--- src/rtl/mul_sequencer_pkg.sv ---
// Shared definitions for the iterative multiply unit: op codes, FSM states,
// default operand width and a small op-decoding helper.
package mul_sequencer_pkg;

  localparam int WIDTH_DEF = 32;

  localparam logic [1:0] MUL_OP   = 2'b00;
  localparam logic [1:0] UMULL_OP = 2'b01;
  localparam logic [1:0] SMULL_OP = 2'b10;
  localparam logic [1:0] ILL_OP   = 2'b11;

  typedef enum logic [2:0] {
    ST_IDLE = 3'd0,
    ST_CALC = 3'd1,
    ST_SIGN = 3'd2,
    ST_WBLO = 3'd3,
    ST_WBHI = 3'd4
  } state_e;

  // Long multiplies write both halves of the 2*WIDTH product.
  function automatic logic is_long_op(input logic [1:0] op);
    return (op == UMULL_OP) || (op == SMULL_OP);
  endfunction

endpackage

--- src/rtl/mul_datapath.sv ---
// Radix-2 shift-add datapath: operand magnitudes, 2*WIDTH accumulator,
// shifting multiplicand/multiplier, iteration counter and final negation.
module mul_datapath
  import mul_sequencer_pkg::*;
#(
  parameter int WIDTH = WIDTH_DEF
) (
  input  logic               clk,
  input  logic               reset,
  input  logic               load_i,
  input  logic               signed_i,
  input  logic [WIDTH-1:0]   a_i,
  input  logic [WIDTH-1:0]   b_i,
  input  logic               calc_i,
  input  logic               sign_i,
  output logic [2*WIDTH-1:0] acc_fix_o,
  output logic               last_o
);

  localparam int AW    = 2 * WIDTH;
  localparam int CNT_W = $clog2(WIDTH);

  logic [AW-1:0]    acc_q;
  logic [AW-1:0]    mcand_q;
  logic [WIDTH-1:0] mplier_q;
  logic [CNT_W-1:0] cnt_q;
  logic             neg_q;

  logic [WIDTH-1:0] mag_a_s;
  logic [WIDTH-1:0] mag_b_s;

  // Signed operands are converted to magnitudes; 0x80.. maps to 2^(WIDTH-1) unsigned.
  assign mag_a_s = (signed_i && a_i[WIDTH-1]) ? (~a_i + WIDTH'(1)) : a_i;
  assign mag_b_s = (signed_i && b_i[WIDTH-1]) ? (~b_i + WIDTH'(1)) : b_i;

  // Product with the sign restored; this is the value committed in SIGN.
  assign acc_fix_o = neg_q ? (~acc_q + AW'(1)) : acc_q;
  assign last_o    = (cnt_q == CNT_W'(WIDTH - 1));

  // Load operands, iterate shift-add, then apply sign correction.
  always_ff @(posedge clk or posedge reset) begin
    if (reset) begin
      acc_q    <= '0;
      mcand_q  <= '0;
      mplier_q <= '0;
      cnt_q    <= '0;
      neg_q    <= 1'b0;
    end else if (load_i) begin
      acc_q    <= '0;
      mcand_q  <= {{WIDTH{1'b0}}, mag_a_s};
      mplier_q <= mag_b_s;
      cnt_q    <= '0;
      neg_q    <= signed_i & (a_i[WIDTH-1] ^ b_i[WIDTH-1]);
    end else if (calc_i) begin
      if (mplier_q[0]) begin
        acc_q <= acc_q + mcand_q;
      end else begin
        acc_q <= acc_q;
      end
      mcand_q  <= mcand_q << 1;
      mplier_q <= mplier_q >> 1;
      cnt_q    <= cnt_q + CNT_W'(1);
    end else if (sign_i) begin
      acc_q <= acc_fix_o;
    end else begin
      acc_q <= acc_q;
    end
  end

endmodule

--- src/rtl/mul_sequencer.sv ---
// Multiply sequencer: accepts MUL/UMULL/SMULL requests, drives the shift-add
// datapath, then writes RdLo (and RdHi for long ops) with optional N/Z flags.
module mul_sequencer
  import mul_sequencer_pkg::*;
#(
  parameter int WIDTH = WIDTH_DEF
) (
  input  logic             clk,
  input  logic             reset,
  input  logic             start,
  input  logic [1:0]       op,
  input  logic             setflags,
  input  logic [WIDTH-1:0] a,
  input  logic [WIDTH-1:0] b,
  input  logic [3:0]       rdlo,
  input  logic [3:0]       rdhi,
  input  logic             flush,
  output logic             busy,
  output logic             done,
  output logic             err,
  output logic             wr_en,
  output logic [3:0]       wr_addr,
  output logic [WIDTH-1:0] wr_data,
  output logic             flag_we,
  output logic [1:0]       flag_nz
);

  state_e           state_q;
  logic [1:0]       op_q;
  logic             setflags_q;
  logic [3:0]       rdlo_q;
  logic [3:0]       rdhi_q;
  logic [WIDTH-1:0] hi_q;
  logic [1:0]       nz_hold_q;
  logic             busy_q;
  logic             wr_en_q;
  logic [3:0]       wr_addr_q;
  logic [WIDTH-1:0] wr_data_q;
  logic             done_q;
  logic             flag_we_q;
  logic [1:0]       flag_nz_q;

  logic               idle_s;
  logic               accept_s;
  logic               long_s;
  logic [2*WIDTH-1:0] acc_fix_s;
  logic               last_s;
  logic [1:0]         nz_s;

  assign idle_s   = (state_q == ST_IDLE);
  assign accept_s = idle_s & start & ~flush & (op != ILL_OP);
  assign long_s   = is_long_op(op_q);

  // N/Z come from the low word for MUL and the full product for long ops.
  assign nz_s = long_s ? {acc_fix_s[2*WIDTH-1], (acc_fix_s == '0)}
                       : {acc_fix_s[WIDTH-1], (acc_fix_s[WIDTH-1:0] == '0)};

  mul_datapath #(.WIDTH(WIDTH)) u_dp (
    .clk       (clk),
    .reset     (reset),
    .load_i    (accept_s),
    .signed_i  (op == SMULL_OP),
    .a_i       (a),
    .b_i       (b),
    .calc_i    (state_q == ST_CALC),
    .sign_i    (state_q == ST_SIGN),
    .acc_fix_o (acc_fix_s),
    .last_o    (last_s)
  );

  // Write strobes are suppressed in the very cycle a flush arrives.
  assign busy    = busy_q;
  assign wr_en   = wr_en_q & ~flush;
  assign wr_addr = wr_addr_q;
  assign wr_data = wr_data_q;
  assign done    = done_q & ~flush;
  assign flag_we = flag_we_q & ~flush;
  assign flag_nz = flush ? 2'b00 : flag_nz_q;
  // Illegal op is reported in the same cycle the request is presented.
  assign err     = ~reset & idle_s & start & ~flush & (op == ILL_OP);

  // Control FSM with registered writeback outputs aligned to their states.
  always_ff @(posedge clk or posedge reset) begin
    if (reset) begin
      state_q    <= ST_IDLE;
      op_q       <= 2'b00;
      setflags_q <= 1'b0;
      rdlo_q     <= 4'd0;
      rdhi_q     <= 4'd0;
      hi_q       <= '0;
      nz_hold_q  <= 2'b00;
      busy_q     <= 1'b0;
      wr_en_q    <= 1'b0;
      wr_addr_q  <= 4'd0;
      wr_data_q  <= '0;
      done_q     <= 1'b0;
      flag_we_q  <= 1'b0;
      flag_nz_q  <= 2'b00;
    end else if (flush && !idle_s) begin
      state_q   <= ST_IDLE;
      busy_q    <= 1'b0;
      wr_en_q   <= 1'b0;
      wr_addr_q <= 4'd0;
      wr_data_q <= '0;
      done_q    <= 1'b0;
      flag_we_q <= 1'b0;
      flag_nz_q <= 2'b00;
    end else begin
      wr_en_q   <= 1'b0;
      wr_addr_q <= 4'd0;
      wr_data_q <= '0;
      done_q    <= 1'b0;
      flag_we_q <= 1'b0;
      flag_nz_q <= 2'b00;
      case (state_q)
        ST_IDLE: begin
          if (accept_s) begin
            state_q    <= ST_CALC;
            op_q       <= op;
            setflags_q <= setflags;
            rdlo_q     <= rdlo;
            rdhi_q     <= rdhi;
            busy_q     <= 1'b1;
          end else begin
            state_q <= ST_IDLE;
            busy_q  <= 1'b0;
          end
        end
        ST_CALC: begin
          if (last_s) begin
            state_q <= ST_SIGN;
          end else begin
            state_q <= ST_CALC;
          end
        end
        ST_SIGN: begin
          state_q   <= ST_WBLO;
          wr_en_q   <= 1'b1;
          wr_addr_q <= rdlo_q;
          wr_data_q <= acc_fix_s[WIDTH-1:0];
          hi_q      <= acc_fix_s[2*WIDTH-1:WIDTH];
          nz_hold_q <= nz_s;
          if (!long_s) begin
            done_q    <= 1'b1;
            flag_we_q <= setflags_q;
            flag_nz_q <= setflags_q ? nz_s : 2'b00;
          end else begin
            done_q <= 1'b0;
          end
        end
        ST_WBLO: begin
          if (long_s) begin
            state_q   <= ST_WBHI;
            wr_en_q   <= 1'b1;
            wr_addr_q <= rdhi_q;
            wr_data_q <= hi_q;
            done_q    <= 1'b1;
            flag_we_q <= setflags_q;
            flag_nz_q <= setflags_q ? nz_hold_q : 2'b00;
          end else begin
            state_q <= ST_IDLE;
            busy_q  <= 1'b0;
          end
        end
        ST_WBHI: begin
          state_q <= ST_IDLE;
          busy_q  <= 1'b0;
        end
        default: begin
          state_q <= ST_IDLE;
          busy_q  <= 1'b0;
        end
      endcase
    end
  end

endmodule

--- config.mk ---
export PLATFORM = ihp-sg13g2
export DESIGN_NAME = mul_sequencer
export DESIGN_NICKNAME = d
export VERILOG_FILES = /design/src/rtl/mul_sequencer_pkg.sv /design/src/rtl/mul_datapath.sv /design/src/rtl/mul_sequencer.sv
export SDC_FILE = /design/constraint.sdc
export NUM_CORES = 1
export LEC_CHECK = 0
export BUFFER_PORTS_ARGS = -buffer_cell sg13g2_buf_2
export CORE_ASPECT_RATIO = 2
export CORE_MARGIN = 22
export CORE_UTILIZATION = 56
export DETAILED_ROUTE_END_ITERATION = 10
export PLACE_DENSITY_LB_ADDON = 0.12
export SETUP_SLACK_MARGIN = 0.3
export SYNTH_ARGS = -nofsm -noshare
export SYNTH_HDL_FRONTEND = slang
export SYNTH_HIERARCHICAL = 1
export SYNTH_SLANG_ARGS = --single-unit
--- constraint.sdc ---
create_clock -name clk -period 4.7 [get_ports clk]
set_input_delay 1.41 -clock clk [delete_from_list [all_inputs] [get_ports clk]]
set_output_delay 1.41 -clock clk [all_outputs]
set_load 0.05 [all_outputs]
Word-level counts from Yosys, hierarchy flattened:

Cells that the tools add are included.

* register bits after elaboration: 256

* add/sub/neg operators: 5
* eq/ne operators: 12
* mux-type cells: 46
* bitwise operators: 18
* reduce and logical (&&, ||, !) cells: 15

Operators by type and width (count)
* two-way mux 64 bit: 7
* two-way mux 32 bit: 6
* adder 32 x 1 -> 32 bit, second input constant: 2
* adder 64 x 1 -> 64 bit, second input constant: 1
* adder 64 bit: 1
* logical NOT 64 bit: 1
* NOT 32 bit: 2
* NOT 64 bit: 1
* case mux 32 bit (2 select lines): 1
* logical NOT 32 bit: 1
* two-way mux 2 bit: 8
* case mux 3 bit (4 select lines): 1
* bitwise AND 1 bit: 11
* two-way mux 1 bit: 11
* two-way mux 5 bit: 2
* two-way mux 4 bit: 2
* case mux 4 bit (2 select lines): 1
* == test 2 bit, second input constant: 3
* == test 3 x 2 -> 1 bit, second input constant: 2
* two-way mux 3 bit: 2
* inequality test 3 bit, second input constant: 2
* case mux 1 bit (2 select lines): 3
* AND reduction 2 bit: 3
* adder 5 x 1 -> 5 bit, second input constant: 1
* other kinds (17): 21

Logic depth before layout (Yosys ltp):

Gate-level depths: netlist (run 1).

* word-level depth: 9
* mapped depth: 22
* gate-level depth less buffers: 16

Cells and area by module:

The synthesis (run 1) kept the hierarchy.

Modules (own cells, without submodules)
* mul_datapath: times used 1, cells an instance 2100, area each 26852.7 um^2, sequential area each 8132.1 um^2
* mul_sequencer: times used 1, cells an instance 298, area each 6713.7 um^2, sequential area each 4409.0 um^2

Worst setup path after synthesis (run 1):

Ideal clock, no wire load.

* kind: in2reg
* start: in a[1]
* end: reg u_dp.mcand_q[30]
* arrival time: 3.639 ns
* setup slack: 0.932 ns
* stages on the path: 19
* cells stage by stage: buf_2 -> nor4_1 -> nand4_1 -> or4_1 -> buf_1 -> or4_1 -> buf_2 -> or4_1 -> buf_2 -> or4_1 -> buf_1 -> nor3_1 -> nand2b_1 -> or4_1 -> nor2_2 -> nand2b_1 -> nand2_1 -> xor2_1 -> a21oi_1

* longest elaborated chain between the ends: 4

Ends and longest elaborated chain
* start, declared: line mul_sequencer.sv:13 `input logic [WIDTH-1:0] a,`
* NOT 32 bit: line mul_datapath.sv:33 `assign mag_a_s = (signed_i && a_i[WIDTH-1]) ? (~a_i + WIDTH'(1)) : a_i;`
* adder 32 x 1 -> 32 bit: line mul_datapath.sv:33
* two-way mux 32 bit: line mul_datapath.sv:33
* two-way mux 64 bit: line mul_datapath.sv:48 `end else if (load_i) begin`
* end signal, assigned: line mul_datapath.sv:50 `mcand_q <= {{WIDTH{1'b0}}, mag_a_s};`
* end signal, assigned: line mul_datapath.sv:60 `mcand_q <= mcand_q << 1;`
* end, declared: line mul_datapath.sv:24 `logic [AW-1:0] mcand_q;`

Every way passes these cells.
A chain may end at the register's enable or synchronous reset.

Final worst setup path (run 1):

* start: in b[0]
* end: reg u_dp.mplier_q[30]

* longest elaborated chain between the ends: 4

Ends and longest elaborated chain
* start, declared: line mul_sequencer.sv:14 `input logic [WIDTH-1:0] b,`
* NOT 32 bit: line mul_datapath.sv:34 `assign mag_b_s = (signed_i && b_i[WIDTH-1]) ? (~b_i + WIDTH'(1)) : b_i;`
* adder 32 x 1 -> 32 bit: line mul_datapath.sv:34
* two-way mux 32 bit: line mul_datapath.sv:34
* two-way mux 32 bit: line mul_datapath.sv:48
* end signal, assigned: line mul_datapath.sv:51 `mplier_q <= mag_b_s;`
* end signal, assigned: line mul_datapath.sv:61 `mplier_q <= mplier_q >> 1;`
* end, declared: line mul_datapath.sv:25 `logic [WIDTH-1:0] mplier_q;`

Every way passes these cells.

==> impl_results.md, run 1 <==
* Worst-margin pin slew at 551 ps
* IR drop worst, VDD at 5.91 mV
* First-pass GRT wire length at 117000 microns
* Post-detail-place hpwl at 63100 microns
* Layout Skew at 8.96 ps
* Largest net degree at the start of global routing at 9
* Static Leakage at 1.65 uW
* Main synth FF type: dfrbpq_1
* Yosys top cell by area: dfrbpq_1
* Worst Hold Margin at 283 ps
* Antenna violations before repair at 0
* Kind of end point of the critical path: flip-flop
* CTS Buf Count at 41
* N_diodes at 0
* Fmax at 261 MHz
* Slew Limit Fails at 0
* Syn avg cell area at 14.0 sq um
* Required time of the critical path at 4840 ps
* Root buffer cell: buf_16
* Later-pin clock latency in the skew report at 270 ps
* Final worst path period share at 0.816
* Area of the multi-input gates at 18200 sq um
* Total power at 9720 uW
* Total track usage at 0.120
* H-tree depth at 3
* Post-synth net total at 2477
* Die area at 84700 sq um
* Max cap viols at 0
* Synthesized area at 33600 sq um
* Pre-antenna DRT Iters at 5
* Post-synthesis register bit count at 256
* Commonest cells in the netlist: nand2_1, dfrbpq_1, buf_1
* Status: completed
* Hold-fix buffers, CTS at 0
* Final hold vios at 0
* Die height at 390 microns
* Sequential fraction of the synthesis area at 0.374
* Metal4 routed WL at 9080 microns
* DRT Metal2 WL at 40700 microns
* Worst EP arrival at 3980 ps
* Area Overhead vs Synth at 7.10%
* Max Root-Sink Buffers at 3
* FILL cells at 3240
* Post-synth top area share at 0.374
* Total Routed Length at 77900 microns
* Crit start category: input port
* Mapped Cells at 2398
* Metal3 Routed Length at 28100 microns
* CTS tree: built
* Nets at 2587
* Max-fanout violation count at 0
* Post-synthesis cell type count at 34
* PortBufs at 121
* Residual DRC at 0
* Most common cell in the synthesized netlist: nand2_1
* Setup bufs post-CTS at 0
* Layout cell share with drive strength beyond 1 at 0.0698
* DRT iter0 DRCs at 1313
* Dpl cells at 2465
* Non-filler cells, final at 2506
* # setup viols final at 0
* Die Wd at 217 microns
* Setup CP Type: in -> reg
* Crit Path Max Fanout at 5
* Synth warn at 4
* Gr ovfl total at 0
* Synth top area cells: dfrbpq_1, xnor2_1, nand2_1
* GPL Wtd Cong at 0.553
* Routed wirelength normalized by instance count at 31.1 microns
* Well-Tap Cells at 0
* Max_slew headroom at 0.780
* Storage cell area at 12500 sq um
* Rows at 91
* Hold WC Path Type: reg -> reg
* I/O pin total at 122
* Core Area at 59400 sq um
* Power Density at 270 nW/um^2
* Initial core utilization at 0.565
* Remaining antenna violation count after routing at 0
* PostCTS Resize Cnt at 0
* Vias per cell at 6.94
* RSZ-0062 raised after global routing: no
* Min cycle time layout at 3840 ps
* Setup TNS at 0 ps
* DR vias at 17400
* CTS sink count at 256
* Vias in the first global route at 16200
* Clock transition at the registers of the reported paths at 20 ps
## sequential cells by signal, indices dropped and copies added, names as in the netlist, 2 cells and up
name,flops
flag_nz_q,2
nz_hold_q,2
u_dp/cnt_q,5
wr_data,32
rdhi_q,4
state_q,3
op_q,2
u_dp/mcand_q,64
hi_q,32
u_dp/mplier_q,32
rdlo_q,4
u_dp/acc_q,64
wr_addr,4
## worst paths after layout
path	depth (start not counted)	endpoint	slack, ps	from
worst max-delay path	15	u_dp/mplier_q[30]$_DFFE_PP0P_	860	b[0]
worst min-delay path	2	nz_hold_q[0]$_DFFE_PP0P_	280	nz_hold_q[0]$_DFFE_PP0P_
worst max register to register	14	u_dp/acc_q[47]$_DFFE_PP0P_	1110	u_dp/acc_q[0]$_DFFE_PP0P_
worst min register to register	2	nz_hold_q[0]$_DFFE_PP0P_	280	nz_hold_q[0]$_DFFE_PP0P_
max in group asynchronous	6	hi_q[11]$_DFFE_PP0P_	2200	reset
min in group asynchronous	2	op_q[0]$_DFFE_PP0P_	1460	reset
## critical path, stage by stage
cell and delay, ps:
buf_2 80, nor4_2 190, nand4_1 220, nor4_1 330
nand3b_1 290, nor4_2 230, nand3b_1 270, nor4_1 240
nor2b_1 180, nand2b_1 90, nor2_1 100, nand2b_1 90
nand2_1 60, xor2_1 110, a21oi_1 60
## where the power goes
part	internal (uW)	total [uW]	switching, uW
Sequential	3800	4280	481
Clock	1270	1930	661
Combinational	1410	3510	2100
## cells in the final DEF, fill, tap and decap left out, drive strengths merged, types with 29 or more instances in the layout
| cell | count |
|---|---|
| or2 | 61 |
| nor3 | 71 |
| a22oi | 95 |
| and2 | 63 |
| xnor2 | 166 |
| a21o | 37 |
| buf | 388 |
| mux2 | 105 |
| inv | 105 |
| nand2b | 31 |
| xor2 | 78 |
| a221oi | 29 |
| o21ai | 203 |
| dfrbpq | 256 |
| nand2 | 266 |
| a21oi | 173 |
| nand3 | 37 |
| nor4 | 40 |
| nor2 | 208 |
## per-stage QoR
step	utilization	instance area, sq um	worst slack (ps)
2_1_floorplan	-	33600	932
3_3_place_gp	0.574	34100	589
3_5_place_dp	0.574	34100	584
4_1_cts	0.605	36000	884
5_1_grt	0.605	36000	687
6_report	0.605	36000	863
## cells by family (layout without fill, tap and decap cells)
group,Yosys count,in the layout,synth area share
compound gates,537,537,0.159
xor+xnor,244,244,0.106
buf+inv,385,493,0.0831
flops,256,256,0.374
mux,105,105,0.0568
simple gates,871,871,0.222
## layout make-up
| type | count | share of cell area |
|---|---|---|
| Inverter | 105 | 0.0159 |
| Timing Repair Buffer | 347 | 0.0763 |
| Multi-Input combinational cell | 1757 | 0.507 |
| Clock buffer | 41 | 0.0517 |
| Sequential cell | 256 | 0.349 |
## metal layers
metal,part of all wire,global-route usage,vias up
Metal5,0.00027,0,-
Metal4,0.12,0.0230,7
Metal3,0.36,0.148,881
Metal2,0.52,0.334,8026
Metal1,-,-,8477
No activity file was read; power rests on OpenSTA's default activity.
==> run 2, diff against run 1 <==
- clock period: 4.7 -> 3.2 ns (I/O delays scaled with it)
==> impl_results.md, run 2 (synthesized netlist as in run 1, its figures left out) <==
* Hold-fix buffers, CTS at 0
* Post-detail-place hpwl at 62400 microns
* Total track usage at 0.120
* Vias per cell at 6.80
* Post-placement setup slack at -25.0 ps
* Hold EP: u_dp/mplier_q[31]$_DFFE_PP0P_
* First-pass GRT wire length at 117000 microns
* Grt Metal3 use at 0.153
* Metal4 routed WL at 7870 microns
* Total Routed Length at 77700 microns
* Initial core utilization at 0.565
* Crit Path Max Fanout at 3
* DRT iter0 DRCs at 1375
* Worst-margin pin slew at 583 ps
* Hold_sp: u_dp/mplier_q[31]$_DFFE_PP0P_
* I/O pin total at 122
* Remaining antenna violation count after routing at 0
* CTS sink count at 256
* Nets at 2690
* Area Overhead vs Synth at 10.3%
* Min cycle time layout at 2900 ps
* Slew Limit Fails at 0
* Gr ovfl total at 0
* Antenna violations before repair at 0
* Fmax at 344 MHz
* Final worst setup slack at 297 ps
* Metal3 Routed Length at 28500 microns
* Well-Tap Cells at 0
* Max Root-Sink Buffers at 3
* H-tree depth at 3
* Final Core Density at 0.623
* Max-fanout violation count at 0
* Commonest non-fill, non-tap cells in the layout: buf_1, nand2_1, dfrbpq_1
* PortBufs at 121
* CTS Buf Count at 41
* Vias in the first global route at 16600
* Post-DP Area at 34600 sq um
* Die height at 390 microns
* IR drop worst, VDD at 11.0 mV
* Setup TNS at 0 ps
* N_diodes at 0
* Worst R2R End: nz_hold_q[0]$_DFFE_PP0P_
* Later-pin clock latency in the skew report at 260 ps
* Max cap viols at 0
* Final instance area at 37000 sq um
* Layout cell share with drive strength beyond 1 at 0.0805
* Rows at 91
* Final hold vios at 0
* Most common cell after layout, fill and taps aside: buf_1
* Static Leakage at 1.60 uW
* DRT Metal2 WL at 41300 microns
* Largest net degree at the start of global routing at 9
* Final worst path period share at 0.907
* # setup viols final at 0
* FILL cells at 3154
* Hold WC Path Type: reg -> reg
* Routed wirelength normalized by instance count at 29.8 microns
* Required time of the critical path at 3340 ps
* R2R Setup Slk at 380 ps
* CTS tree: built
* Die Wd at 217 microns
* Pre-antenna DRT Iters at 5
* Status: completed
* Crit start category: input port
* Layer with the highest usage: Metal2
* Worst hold path depth at 2
* RSZ-0062 raised after global routing: yes
* R2r startpoint: u_dp/acc_q[3]$_DFFE_PP0P_
* Die area at 84700 sq um
* Residual DRC at 0
* Worst R2R Path Depth at 18
* GR Util Metal4 at 0.0197
* Root buffer cell: buf_16
* DR vias at 17700
* Layout Skew at 8.50 ps
* CP startpoint: a[3]
* Kind of end point of the critical path: flip-flop
* Worst EP arrival at 3040 ps
* Metal2 Use GR at 0.329
* Max_slew headroom at 0.767
* Core Area at 59400 sq um
* Power Density at 391 nW/um^2
* Setup CP Type: in -> reg
* GPL Wtd Cong at 0.603
* Clock transition at the registers of the reported paths at 20 ps
* Top Registers: u_dp/acc_q: 64 flops, u_dp/mcand_q: 64 flops
-- run 2: cell types whose count changed in the layout (fill, tap and decap cells not counted), sizes merged --
cell  before  now
buf      388  491
-- run 2: metrics by stage --
stage,hold slack (ps),cells,total power [uW]
after floorplan,260,2398,10000
after global placement,280,2528,11400
after detailed placement,277,2528,11500
after CTS,284,2573,14400
after global routing,300,2609,15300
final,283,2609,14500
-- run 2: worst max path at each step --
stage | to | cells after the start
2_1_floorplan | u_dp/mcand_q[30]$_DFFE_PP0P_ | 19
3_3_place_gp | u_dp/mcand_q[30]$_DFFE_PP0P_ | 15
3_5_place_dp | u_dp/mplier_q[30]$_DFFE_PP0P_ | 15
4_1_cts | u_dp/mcand_q[30]$_DFFE_PP0P_ | 15
5_1_grt | nz_hold_q[0]$_DFFE_PP0P_ | 18
6_report | u_dp/mcand_q[30]$_DFFE_PP0P_ | 15
-- run 2: layer usage --
layer,share of wire,vias up
Metal5,0.00069,-
Metal4,0.10,10
Metal3,0.37,821
Metal2,0.53,8201
Metal1,-,8711
-- run 2: worst max-delay path: stages --
cell and delay, ps:
buf_16 60, nor4_2 170, nand4_1 180, or4_1 250, or4_1 220, or4_1 190
or4_1 230, nor3_2 120, nand2b_1 90, or4_1 190, nor2_2 70, nand2b_1 90
nand2_2 50, xor2_1 100, a21oi_1 60
-- run 2: what timing repair did --
action,in CTS,in global routing
setup endpoints to repair,3,34
setup buffers,4,36
pin swaps,2,39
gates resized for setup,0,26
-- run 2: cell type report --
| cell class | instances | area, sq um | area share |
|---|---|---|---|
| Clock buffer | 41 | 1860 | 0.0502 |
| Inverter | 105 | 573 | 0.0155 |
| Multi-Input combinational cell | 1757 | 18300 | 0.495 |
| Sequential cell | 256 | 12500 | 0.339 |
| Timing Repair Buffer | 450 | 3710 | 0.100 |
-- run 2: power breakdown --
part | total [uW] | switching, uW | internal (uW)
logic | 5360 | 3170 | 2180
registers | 6290 | 708 | 5580
clock network | 2830 | 959 | 1860
==> run 3, diff against run 2 <==
- ABC_AREA: default -> 1
- SKIP_LAST_GASP: default -> 1
==> impl_results.md, run 3 <==
* Status: complete, but fails checks
* Failing checks: negative setup slack
* Layer with the highest usage: Metal2
* Post-placement setup slack at -784 ps
* Routed wirelength normalized by instance count at 25.9 microns
* Die area at 79100 sq um
* Post-DP Area at 33500 sq um
* Root buffer cell: buf_16
* Final worst path period share at 1.41
* Mapped Cells at 2394
* Post-detail-place hpwl at 56600 microns
* Crit Path Max Fanout at 2
* Hold_sp: rdlo_q[0]$_DFFE_PP0P_
* Area Overhead vs Synth at 24.5%
* Required time of the critical path at 3340 ps
* Vias per cell at 6.22
* Syn avg cell area at 12.9 sq um
* First-pass GRT wire length at 117000 microns
* N_diodes at 0
* Commonest non-fill, non-tap cells in the layout: buf_1, nand2_1, inv_1
* CTS sink count at 256
* Power Density at 407 nW/um^2
* Total track usage at 0.127
* Grt Metal3 use at 0.150
* Die height at 376 microns
* Layout cell share with drive strength beyond 1 at 0.171
* GPL Wtd Cong at 0.543
* R2r startpoint: u_dp/acc_q[0]$_DFFE_PP0P_
* Yosys top cell by area: dfrbpq_1
* DR vias at 19300
* Setup CP Type: reg -> reg
* Hold EP: wr_addr[0]$_DFF_PP0_
* Static Leakage at 1.26 uW
* Sequential fraction of the synthesis area at 0.405
* GR Util Metal4 at 0.0334
* Crit start category: flip-flop
* CTS Buf Count at 41
* Rows at 87
* Critical path's most frequent cell: nor2_2
* Worst R2R Path Depth at 49
* Remaining antenna violation count after routing at 0
* Well-Tap Cells at 0
* Synth top area cells: dfrbpq_1, nand2_1, o21ai_1
* Clock transition at the registers of the reported paths at 20 ps
* Pre-antenna DRT Iters at 5
* Min cycle time layout at 4530 ps
* Worst EP arrival at 4660 ps
* Nets at 3181
* Vias in the first global route at 17600
* Commonest cells in the netlist: nand2_1, inv_1, dfrbpq_1
* Worst R2R End: nz_hold_q[0]$_DFFE_PP0P_
* Core Area at 54600 sq um
* Most common cell after layout, fill and taps aside: buf_1
* Critical path's largest stage delay at 190 ps
* H-tree depth at 3
* Critical path's slowest cell: dfrbpq_2
* Max_slew headroom at 0.816
* Kind of end point of the critical path: flip-flop
* RSZ-0062 raised after global routing: yes
* CTS tree: built
* Post-synthesis cell type count at 32
* Main synth FF type: dfrbpq_1
* Worst-margin pin slew at 461 ps
* Synthesized area at 30900 sq um
* Initial core utilization at 0.567
* Post-synth net total at 2473
* Worst hold path depth at 2
* Post-synthesis register bit count at 256
* Gr ovfl total at 0
* Largest net degree at the start of global routing at 9
* Total Routed Length at 80200 microns
* # setup viols final at 91
* Top Registers: u_dp/acc_q: 64 flops, u_dp/mcand_q: 64 flops
* CP startpoint: u_dp/acc_q[0]$_DFFE_PP0P_
* DRT iter0 DRCs at 1451
* Later-pin clock latency in the skew report at 270 ps
* Hold WC Path Type: reg -> reg
* PortBufs at 121
* Max Root-Sink Buffers at 3
* Max cap viols at 0
* Synth warn at 4
* Metal2 Use GR at 0.352
* R2R Setup Slk at -1330 ps
* Antenna violations before repair at 0
* Layout Skew at 10.8 ps
* Residual DRC at 0
* Die Wd at 210 microns
* Slew Limit Fails at 0
* Most common cell in the synthesized netlist: nand2_1
* Final worst setup slack at -1330 ps
* Max-fanout violation count at 0
* Fmax at 221 MHz
* Post-synth top area share at 0.405
* I/O pin total at 122
* FILL cells at 2613
* Final hold vios at 0
* Final instance area at 38500 sq um
* IR drop worst, VDD at 15.3 mV
* Hold-fix buffers, CTS at 0
-- run 3: timing repair --
| item | in CTS | in global routing |
|---|---|---|
| pin swaps | 42 | 92 |
| setup endpoints to repair | 78 | 110 |
| setup buffers | 256 | 34 |
| gates resized for setup | 59 | 193 |
-- run 3: how the worst max path moves through the flow --
stage / endpoint / slack [ps]
floorplan: u_dp/mplier_q[31]$_DFFE_PP0P_ / -470
finish: nz_hold_q[0]$_DFFE_PP0P_ / -1330
detailed placement: nz_hold_q[0]$_DFFE_PP0P_ / -780
CTS: nz_hold_q[0]$_DFFE_PP0P_ / -790
global route: nz_hold_q[0]$_DFFE_PP0P_ / -1590
global placement: nz_hold_q[0]$_DFFE_PP0P_ / -650
-- run 3: routing by layer --
| metal | up-vias | wire [microns] |
|---|---|---|
| Metal5 | - | 56 |
| Metal4 | 32 | 12100 |
| Metal3 | 1219 | 27000 |
| Metal1 | 9418 | - |
| Metal2 | 8620 | 41000 |
-- run 3: cell type report --
| class | count | area (sq um) | share of cell area |
|---|---|---|---|
| clock buffers | 41 | 1860 | 0.0483 |
| inverters | 341 | 1960 | 0.0509 |
| multi-input cells | 1657 | 15300 | 0.398 |
| flip-flops and latches | 256 | 12500 | 0.326 |
| repair buffers | 805 | 6830 | 0.177 |
-- run 3: worst max-delay path: cells and delay by family, from the launching register on --
| kind | cells | cell delay [ps] |
|---|---|---|
| simple gates | 35 | 3100 |
| buf+inv | 13 | 970 |
| flops | 1 | 190 |
| xor+xnor | 1 | 120 |
-- run 3: stage by stage --
stage	instances	hold slack [ps]	utilization	power, uW	setup TNS [ps]
2_1_floorplan	2394	268	-	10300	-7620
5_1_grt	3100	294	0.705	16600	-88160
6_report	3100	288	0.705	15700	-69350
3_5_place_dp	2769	282	0.613	12100	-25730
4_1_cts	3066	289	0.686	15100	-29840
3_3_place_gp	2769	272	0.613	11900	-19470
-- run 3: logic make-up after synthesis --
group                     Yosys count  synth area share
buffers and inverters             481             0.115
xor gates and xnor gates           79            0.0371
DFF                               256             0.405
and+or+nand+nor                   979             0.257
AOI/OAI and AO/OA                 599             0.185
-- run 3: report_power, final --
group,internal [uW],switching [uW]
sequential,5650,618
combinational,2500,4070
clock,1860,965
total,10000,5650
